===== src/rtl/aes_uart_pkg.sv =====
// Shared constants, tx state encoding and baud helper for the AES UART block transmitter.
// Optional feature macro: AES_TX_PARITY_EN adds an even-parity bit to every frame.
package aes_uart_pkg;

  localparam int unsigned CLK_FREQ_DEF = 50_000_000;
  localparam int unsigned BAUDRATE_DEF = 115_200;
  localparam int unsigned BLOCK_BYTES  = 16;
  localparam int unsigned BYTE_W       = 8;
  localparam int unsigned BLOCK_W      = BLOCK_BYTES * BYTE_W;

  typedef enum logic [2:0] {
    IDLE   = 3'd0,
    START  = 3'd1,
    DATA   = 3'd2,
`ifdef AES_TX_PARITY_EN
    PARITY = 3'd3,
`endif
    STOP   = 3'd4
  } tx_state_e;

  // Clocks per UART bit for a given system clock and bit rate.
  function automatic int unsigned bit_period_clks(input int unsigned clk_freq,
                                                  input int unsigned baudrate);
    return clk_freq / baudrate;
  endfunction

endpackage


===== src/rtl/uart_tx_byte.sv =====
// Single-byte UART serializer: start, 8 data bits LSB first, optional even parity, stop.
// Optional feature macro: AES_TX_PARITY_EN inserts the PARITY bit.
// byte_ready_o is high in IDLE and in the last cycle of STOP, so a byte offered
// there starts the next frame with no idle gap.
module uart_tx_byte
  import aes_uart_pkg::*;
#(
  parameter int unsigned BIT_PERIOD_CLKS = 434
) (
  input  logic              clk,
  input  logic              reset,
  input  logic [BYTE_W-1:0] byte_i,
  input  logic              byte_valid_i,
  output logic              byte_ready_o,
  output logic              byte_done_o,
  output logic              tx_o
);

  localparam int unsigned       BAUD_W    = (BIT_PERIOD_CLKS > 1) ? $clog2(BIT_PERIOD_CLKS) : 1;
  localparam logic [BAUD_W-1:0] BAUD_LAST = BAUD_W'(BIT_PERIOD_CLKS - 1);

  tx_state_e         state_q, state_d;
  logic [BAUD_W-1:0] baud_q, baud_d;
  logic [2:0]        bit_q, bit_d;
  logic [BYTE_W-1:0] data_q, data_d;
  logic              tx_q, tx_d;
  logic              ready_q, ready_d;
  logic              done_q, done_d;
  logic              bit_end_c;

  assign bit_end_c    = (baud_q == BAUD_LAST);
  assign byte_ready_o = ready_q;
  assign byte_done_o  = done_q;
  assign tx_o         = tx_q;

  // State, counters and registered outputs.
  always_ff @(posedge clk or negedge reset) begin
    if (!reset) begin
      state_q <= IDLE;
      baud_q  <= '0;
      bit_q   <= '0;
      data_q  <= '0;
      tx_q    <= 1'b1;
      ready_q <= 1'b1;
      done_q  <= 1'b0;
    end else begin
      state_q <= state_d;
      baud_q  <= baud_d;
      bit_q   <= bit_d;
      data_q  <= data_d;
      tx_q    <= tx_d;
      ready_q <= ready_d;
      done_q  <= done_d;
    end
  end

  // Next-state, bit timing, and line level derived from the next state.
  always_comb begin
    state_d = state_q;
    baud_d  = baud_q;
    bit_d   = bit_q;
    data_d  = data_q;
    done_d  = 1'b0;
    tx_d    = 1'b1;

    if (state_q != IDLE) begin
      baud_d = bit_end_c ? '0 : baud_q + BAUD_W'(1);
    end

    case (state_q)
      IDLE: begin
        if (byte_valid_i) begin
          state_d = START;
          baud_d  = '0;
          data_d  = byte_i;
        end
      end
      START: begin
        if (bit_end_c) begin
          state_d = DATA;
          bit_d   = '0;
        end
      end
      DATA: begin
        if (bit_end_c) begin
          bit_d = bit_q + 3'd1;
          if (bit_q == 3'd7) begin
`ifdef AES_TX_PARITY_EN
            state_d = PARITY;
`else
            state_d = STOP;
`endif
          end
        end
      end
`ifdef AES_TX_PARITY_EN
      PARITY: begin
        if (bit_end_c) begin
          state_d = STOP;
        end
      end
`endif
      STOP: begin
        if (bit_end_c) begin
          done_d = 1'b1;
          if (byte_valid_i) begin
            state_d = START;
            data_d  = byte_i;
          end else begin
            state_d = IDLE;
          end
        end
      end
      default: state_d = IDLE;
    endcase

    case (state_d)
      START:   tx_d = 1'b0;
      DATA:    tx_d = data_d[bit_d];
`ifdef AES_TX_PARITY_EN
      PARITY:  tx_d = ^data_d;
`endif
      default: tx_d = 1'b1;
    endcase

    ready_d = (state_d == IDLE) || ((state_d == STOP) && (baud_d == BAUD_LAST));
  end

endmodule


===== src/rtl/aes_block_uart_tx.sv =====
// 16-byte AES block UART transmitter: latches a block, streams it MSB byte first
// through uart_tx_byte with no inter-byte gap, and pulses done after the last stop bit.
// Optional feature macro: AES_TX_PARITY_EN (even parity per frame, handled in uart_tx_byte).
module aes_block_uart_tx
  import aes_uart_pkg::*;
#(
  parameter int unsigned CLK_FREQ        = CLK_FREQ_DEF,
  parameter int unsigned BAUDRATE        = BAUDRATE_DEF,
  parameter int unsigned BIT_PERIOD_CLKS = bit_period_clks(CLK_FREQ, BAUDRATE)
) (
  input  logic               clk,
  input  logic               reset,
  input  logic [BLOCK_W-1:0] in_block,
  input  logic               in_valid,
  output logic               in_ready,
  output logic               tx,
  output logic               busy,
  output logic               done
);

  localparam int unsigned      CNT_W     = $clog2(BLOCK_BYTES);
  localparam logic [CNT_W-1:0] LAST_BYTE = CNT_W'(BLOCK_BYTES - 1);

  logic [BLOCK_W-1:0] sreg_q, sreg_d;
  logic [CNT_W-1:0]   byte_cnt_q, byte_cnt_d;
  logic               busy_q, busy_d;
  logic               in_ready_q, in_ready_d;
  logic               done_q, done_d;

  logic [BYTE_W-1:0]  byte_c;
  logic               byte_valid_c;
  logic               byte_ready;
  logic               byte_done;

  assign in_ready = in_ready_q;
  assign busy     = busy_q;
  assign done     = done_q;

  uart_tx_byte #(
    .BIT_PERIOD_CLKS(BIT_PERIOD_CLKS)
  ) u_byte (
    .clk         (clk),
    .reset       (reset),
    .byte_i      (byte_c),
    .byte_valid_i(byte_valid_c),
    .byte_ready_o(byte_ready),
    .byte_done_o (byte_done),
    .tx_o        (tx)
  );

  // Block shift register, byte counter and handshake flags.
  always_ff @(posedge clk or negedge reset) begin
    if (!reset) begin
      sreg_q     <= '0;
      byte_cnt_q <= '0;
      busy_q     <= 1'b0;
      in_ready_q <= 1'b1;
      done_q     <= 1'b0;
    end else begin
      sreg_q     <= sreg_d;
      byte_cnt_q <= byte_cnt_d;
      busy_q     <= busy_d;
      in_ready_q <= in_ready_d;
      done_q     <= done_d;
    end
  end

  // Sequencer: byte 0 comes straight from in_block on accept; later bytes are offered
  // from sreg_q[119:112] at each stop-bit end, and the register shifts once that byte is taken.
  always_comb begin
    sreg_d       = sreg_q;
    byte_cnt_d   = byte_cnt_q;
    busy_d       = busy_q;
    done_d       = 1'b0;
    byte_c       = sreg_q[BLOCK_W-BYTE_W-1 -: BYTE_W];
    byte_valid_c = 1'b0;

    if (!busy_q) begin
      byte_c       = in_block[BLOCK_W-1 -: BYTE_W];
      byte_valid_c = in_valid;
      if (in_valid && byte_ready) begin
        busy_d     = 1'b1;
        sreg_d     = in_block;
        byte_cnt_d = '0;
      end
    end else begin
      byte_valid_c = (byte_cnt_q != LAST_BYTE);
      if (byte_ready && (byte_cnt_q == LAST_BYTE)) begin
        busy_d = 1'b0;
        done_d = 1'b1;
      end
      if (byte_done) begin
        sreg_d     = sreg_q << BYTE_W;
        byte_cnt_d = byte_cnt_q + CNT_W'(1);
      end
    end

    in_ready_d = !busy_d;
  end

endmodule


===== config.mk =====
export PLATFORM = ihp-sg13g2
export DESIGN_NAME = aes_block_uart_tx
export DESIGN_NICKNAME = d
export VERILOG_FILES = /design/src/rtl/aes_uart_pkg.sv /design/src/rtl/uart_tx_byte.sv /design/src/rtl/aes_block_uart_tx.sv
export SDC_FILE = /design/constraint.sdc
export NUM_CORES = 1
export LEC_CHECK = 0
export ABC_AREA = 0
export BUFFER_PORTS_ARGS = -buffer_cell sg13g2_buf_4
export CAP_MARGIN = 20
export CORE_MARGIN = 22
export CORE_UTILIZATION = 47
export DETAILED_ROUTE_END_ITERATION = 6
export GPL_TIMING_DRIVEN = 0
export PLACE_DENSITY = 0.7
export SLEW_MARGIN = 5
export SYNTH_ARGS = -nofsm -noshare
export SYNTH_HDL_FRONTEND = slang
export SYNTH_SLANG_ARGS = --single-unit

===== constraint.sdc =====
create_clock -name clk -period 2.56 [get_ports clk]
set_input_delay 0.512 -clock clk [delete_from_list [all_inputs] [get_ports clk]]
set_output_delay 0.512 -clock clk [all_outputs]
set_load 0.005 [all_outputs]

==> impl_metrics.json, run 1 <==
{
  "cpMostUsedCell": "buf_1",
  "ff2ff_setup_slack_ns": 0.31,
  "dp.cells": 1092,
  "n_antenna_cell": 0,
  "crit_fanout": 8,
  "ys_seq_area_frac": 0.535,
  "whs_ns": 0.271,
  "viasPerCell": 5.99,
  "worst_pin_slew_ns": 0.437,
  "fin_crit_sh": 0.880,
  "clkTransAtPathRegs_ns": 0.03,
  "syn_inst": 871,
  "vdd_drop_max_uv": 8700,
  "gp_congestion": 0.566,
  "yosys.area.top_type": "dfrbpq_1",
  "start_kind": "flip-flop",
  "io_pins": 135,
  "overflow": 0,
  "finalWirelength_microns": 32300,
  "slew_violations": 0,
  "violations": "max-fanout violations",
  "ys_warn_count": 1,
  "synth.most_common_cell": "a21oi_1",
  "grt_pass1_vias": 7412,
  "rsz0062_at_grt": "no",
  "maxCapViolCount": 0,
  "criticalPathCategory": "reg2reg",
  "portBuffers": 134,
  "die-area_sq_mm": 0.0469,
  "hold_viol": 0,
  "max_slew_margin": 0.826,
  "avgSynthCellArea_sq_um": 16.1,
  "period_minus_slack_ns": 2.25,
  "rows": 45,
  "taps": 0,
  "leakagePower_nw": 824,
  "hp-start": "u_byte.byte_ready_o",
  "r2r_start": "busy",
  "synth.top_cell.area_share": 0.535,
  "cts_hold_repair.buffers": 0,
  "initial_utilization": 0.478,
  "vias": 6881,
  "holdPathStages": 1,
  "ys_ff_latch": 153,
  "grt_usage": 0.0925,
  "cts_tree": "built",
  "worstPathCellList": "buf_2 -> buf_2 -> buf_1 -> buf_1 -> buf_1 -> o21ai_1 -> buf_1 -> buf_1 -> buf_2 -> buf_1 -> buf_1 -> buf_1 -> a21oi_1",
  "powerDensity_mw_per_mm2": 336,
  "end_kind": "flip-flop",
  "setup_viol": 0,
  "antenna_found_initial": 0,
  "htree_levels": 5,
  "r2r_end": "sreg_q[12]",
  "wl_per_cell_microns": 28.1,
  "firstDrtPassIters": 5,
  "clkLatencyLatePin_ns": 0.37,
  "ant_nets": 0,
  "cts.sinks": 153,
  "fp.coreArea_sq_mm": 0.0293,
  "cp_data_required_time_ns": 2.80,
  "synth_cell_types": 39,
  "area_growth_pct": 29.4,
  "fp.dieH_microns": 217,
  "cts_buffers": 49,
  "crit_arrival_ns": 2.49,
  "cts.path.max_buffers": 3,
  "post-route-drc-count": 0,
  "synthesis.nets": 1002,
  "synth_area_leaders": "dfrbpq_1, a21oi_1, and2_1",
  "skew_ns": 0.00663,
  "synth_common_cells": "a21oi_1, dfrbpq_1, and2_1, nor2_1, buf_1",
  "num-nets-final": 1274,
  "cts_root_buf": "buf_8",
  "synth_ff_type": "dfrbpq_1",
  "slowest_delay_ns": 0.19,
  "tns_ns": 0,
  "fmax_ghz": 0.444,
  "drv_fanout": 1,
  "crit_path_top_delay_cell": "dfrbpq_1",
  "die_w_microns": 217,
  "r2r_cells": 13,
  "syn_area_sq_mm": 0.0140,
  "grt_pass1_wl_microns": 50200,
  "hp-class": "reg2reg",
  "layout-drive-gt1-share": 0.186,
  "grt_max_degree": 17,
  "status": "finished, violations left",
  "drt_iter0_drc": 357,
  "whs_endpoint": "done",
  "finalNonFillerCells": 1148,
  "dpl.hpwl_microns": 25300
}
-- layout by cell type (no fill, tap or decap), types with 14 or more instances in the layout --
cell	Yosys	layout
buf_8	2	35
inv_1	29	36
a22oi_1	14	14
a21oi_1	236	236
dfrbpq_1	153	153
buf_1	51	137
o21ai_1	19	19
nor2_1	121	121
nand2_1	19	19
and2_1	123	123
buf_16	0	16
buf_4	4	138
-- final cells by class --
cell class                      count  area, sq um
Buffer                             68          575
Multi-Input combinational cell    619         5730
Clock inverter                      7         38.1
Fill cell                        1561        11200
Sequential cell                   153         7500
Inverter                           31          200
Timing Repair Buffer              221         2580
Clock buffer                       49         1500
-- worst max-delay path by stage --
stage | startpoint | endpoint | depth (start not counted)
after floorplan | in_valid | u_byte.byte_ready_o | 8
after global placement | reset | u_byte.data_q[5] | 1
after detailed placement | busy | sreg_q[24] | 14
after CTS | busy | sreg_q[24] | 14
after global routing | busy | sreg_q[39] | 13
final | busy | sreg_q[12] | 13
-- per-layer routing --
metal | part of all wire | GRT usage | up-vias | routed length (microns)
Metal1 | - | - | 3632 | -
Metal2 | 0.52 | 0.225 | 3141 | 16800
Metal3 | 0.46 | 0.153 | 108 | 15000
Metal4 | 0.017 | 0 | 0 | 557
Metal5 | 0 | 0 | - | 0
-- through the flow --
step	cell area [sq um]	util	power [W]	setup WS, ns
4_1_cts	18100	0.618	0.00610	0.174
3_5_place_dp	16600	0.566	0.00342	0.169
6_report	18100	0.618	0.00608	0.307
3_3_place_gp	15900	0.544	0.00341	0.746
5_1_grt	18100	0.618	0.00623	0.0429
2_1_floorplan	14000	-	0.00326	1.08
-- power by group --
part	internal (W)	switching [W]
clock network	0.00186	0.000835
registers	0.00322	0.00000185
logic	0.000102	0.0000611
-- worst max-delay path, delay by kind of cell (launching register included) --
kind	cells	cell delay [ns]
flops	1	0.19
buf+inv	11	1.70
compound gates	2	0.24
-- registers in the layout, indices dropped and copies added (netlist names) --
signal / cells
byte_cnt_q: 4
sreg_q: 120
u_byte.byte_done_o: 1
u_byte.bit_q: 3
u_byte.byte_ready_o: 1
in_ready: 1
u_byte.state_q: 3
done: 1
u_byte.tx_o: 1
u_byte.baud_q: 9
u_byte.data_q: 8
busy: 1
-- logic make-up after synthesis --
logic type,synth area share
AOI/OAI and AO/OA,0.191
and+or+nand+nor,0.195
xor gates and xnor gates,0.00104
buffers and inverters,0.0553
DFF,0.535
muxes,0.0224
-- what timing repair did --
action / 4_1_cts / 5_1_grt
endpoints found under the setup margin: 0 / 2
endpoints found under the hold margin: 0 / 0
gates resized for setup: 0 / 1
setup buffers: 0 / 0
Power figures use the tool's default switching activity.
==> run 2, diff against run 1 <==
--- a/config.mk
+++ b/config.mk
@@ -9,10 +9,10 @@
 export BUFFER_PORTS_ARGS = -buffer_cell sg13g2_buf_4
 export CAP_MARGIN = 20
 export CORE_MARGIN = 22
-export CORE_UTILIZATION = 47
+export CORE_UTILIZATION = 45
 export DETAILED_ROUTE_END_ITERATION = 6
 export GPL_TIMING_DRIVEN = 0
-export PLACE_DENSITY = 0.7
+export PLACE_DENSITY = 0.67
 export SLEW_MARGIN = 5
 export SYNTH_ARGS = -nofsm -noshare
 export SYNTH_HDL_FRONTEND = slang
==> run 2 against run 1 <==
Compared with the run above: the run still ends with max-fanout violations unresolved; first-iteration DRC count grew 6.4%; sequential share of layout area is essentially flat; via count is essentially flat; combinational power is essentially flat; clock skew grew 0.0043 ns; total power is essentially flat; critical path depth grew 1; critical endpoint is now sreg_q[36].
==> impl_metrics.json, run 2 (same netlist as run 1, synthesis figures left out) <==
{
  "final-seq-area_sq_mm": 0.00750,
  "whs_ns": 0.271,
  "multi_input_comb_area_sq_mm": 0.00573,
  "max_slew_margin": 0.821,
  "crit_arrival_ns": 2.53,
  "reg_top3": "sreg_q (120), u_byte.baud_q (9), u_byte.data_q (8)",
  "top_register": "sreg_q",
  "final_cell_mix": "a21oi_1, dfrbpq_1, buf_1",
  "dp.cells": 1093,
  "final_util": 0.592,
  "cp_data_required_time_ns": 2.81,
  "fp.coreArea_sq_mm": 0.0306,
  "clkTransAtPathRegs_ns": 0.03,
  "cts_buffers": 49,
  "fmax_ghz": 0.439,
  "slowest_delay_ns": 0.20,
  "drv_fanout": 1,
  "vias": 6875,
  "grt_pass1_wl_microns": 49600,
  "drt_iter0_drc": 380,
  "n_antenna_cell": 0,
  "htree_levels": 5,
  "setup_viol": 0,
  "die-area_sq_mm": 0.0486,
  "clkLatencyLatePin_ns": 0.38,
  "dr_wl_metal4_microns": 373,
  "maxCapViolCount": 0,
  "grt_pass1_vias": 7400,
  "area_growth_pct": 29.5,
  "num-nets-final": 1275,
  "viasPerCell": 5.98,
  "dpl.hpwl_microns": 25200,
  "gp_congestion": 0.543,
  "finalWirelength_microns": 32300,
  "largest_register_ffs": 120,
  "overflow": 0,
  "cpMostUsedCell": "buf_1",
  "cts.path.max_buffers": 3,
  "wl_per_cell_microns": 28.1,
  "worstPathCellList": "buf_2 -> buf_2 -> buf_1 -> buf_1 -> buf_1 -> o21ai_1 -> buf_1 -> buf_1 -> buf_2 -> buf_1 -> buf_2 -> buf_1 -> nor2_1 -> a21oi_1",
  "hold_viol": 0,
  "fp.dieH_microns": 220,
  "end_kind": "flip-flop",
  "wl_metal3_microns": 15100,
  "rsz0062_at_grt": "no",
  "layout-drive-gt1-share": 0.185,
  "slew_violations": 0,
  "antenna_found_initial": 0,
  "status": "finished, violations left",
  "grt_usage": 0.0898,
  "period_minus_slack_ns": 2.28,
  "leakagePower_nw": 911,
  "die_w_microns": 220,
  "violations": "max-fanout violations",
  "cts_hold_repair.buffers": 0,
  "finalNonFillerCells": 1149,
  "crit_fanout": 8,
  "io_pins": 135,
  "rows": 46,
  "firstDrtPassIters": 4,
  "fin_crit_sh": 0.890,
  "powerDensity_mw_per_mm2": 336,
  "cts.sinks": 153,
  "tns_ns": 0,
  "cts.repair.resized": 0,
  "start_kind": "flip-flop",
  "final_common_cell": "a21oi_1",
  "crit_path_top_delay_cell": "buf_1",
  "vdd_drop_max_uv": 6120,
  "skew_ns": 0.0110,
  "nFillCells": 1638,
  "hp-class": "reg2reg",
  "postCtsSetupBuffers": 0,
  "criticalPathCategory": "reg2reg",
  "cts_root_buf": "buf_8",
  "grt_max_degree": 17,
  "worst_pin_slew_ns": 0.448,
  "portBuffers": 134,
  "post-route-drc-count": 0,
  "taps": 0,
  "ant_nets": 0,
  "initial_utilization": 0.457,
  "metal2_length_microns": 16800,
  "cts_tree": "built"
}
-- run 2: changes by cell type in the layout (fill, tap and decap cells not counted) --
cell | previous run | this run
buf_1 | 137 | 139
buf_2 | 12 | 11
-- run 2: layout make-up --
class                           count  share of cell area
Clock buffer                       49              0.0830
Clock inverter                      7             0.00210
Timing Repair Buffer              222               0.143
Sequential cell                   153               0.413
Buffer                             68              0.0317
Multi-Input combinational cell    619               0.316
Inverter                           31              0.0110
-- run 2: final timing paths --
| kind | startpoint | endpoint | slack [ns] | depth (start not counted) |
|---|---|---|---|---|
| max | busy | sreg_q[36] | 0.28 | 14 |
| min | u_byte.byte_ready_o | done | 0.27 | 1 |
| max reg2reg | busy | sreg_q[36] | 0.28 | 14 |
| min reg2reg | u_byte.byte_ready_o | done | 0.27 | 1 |
| max in group asynchronous | reset | byte_cnt_q[2] | 1.21 | 5 |
| min in group asynchronous | reset | u_byte.baud_q[0] | 0.74 | 3 |
-- run 2: worst max-delay path: cells and delay by family, from the launching register on --
family | cells | cell delay (ns)
AOI/OAI and AO/OA | 2 | 0.19
buffers and inverters | 11 | 1.68
DFF | 1 | 0.19
and+or+nand+nor | 1 | 0.08
-- run 2: metal layers --
layer   global-route usage  vias to the layer above  share of wire
Metal4             0.00110                        0          0.012
Metal3               0.148                       64           0.47
Metal5                   0                        -              0
Metal2               0.218                     3184           0.52
Metal1                   -                     3627              -
-- run 2: per-stage QoR --
stage	cell area (sq um)	setup slack, ns	total power [W]
after CTS	18100	0.235	0.00611
after global placement	15900	0.757	0.00341
after detailed placement	16600	0.263	0.00342
after floorplan	14000	1.08	0.00326
final	18100	0.281	0.00609
after global routing	18100	0.0280	0.00624
-- run 2: power by group --
part,internal (W),switching (W)
combinational,0.000103,0.0000621
clock,0.00186,0.000837
sequential,0.00322,0.00000188
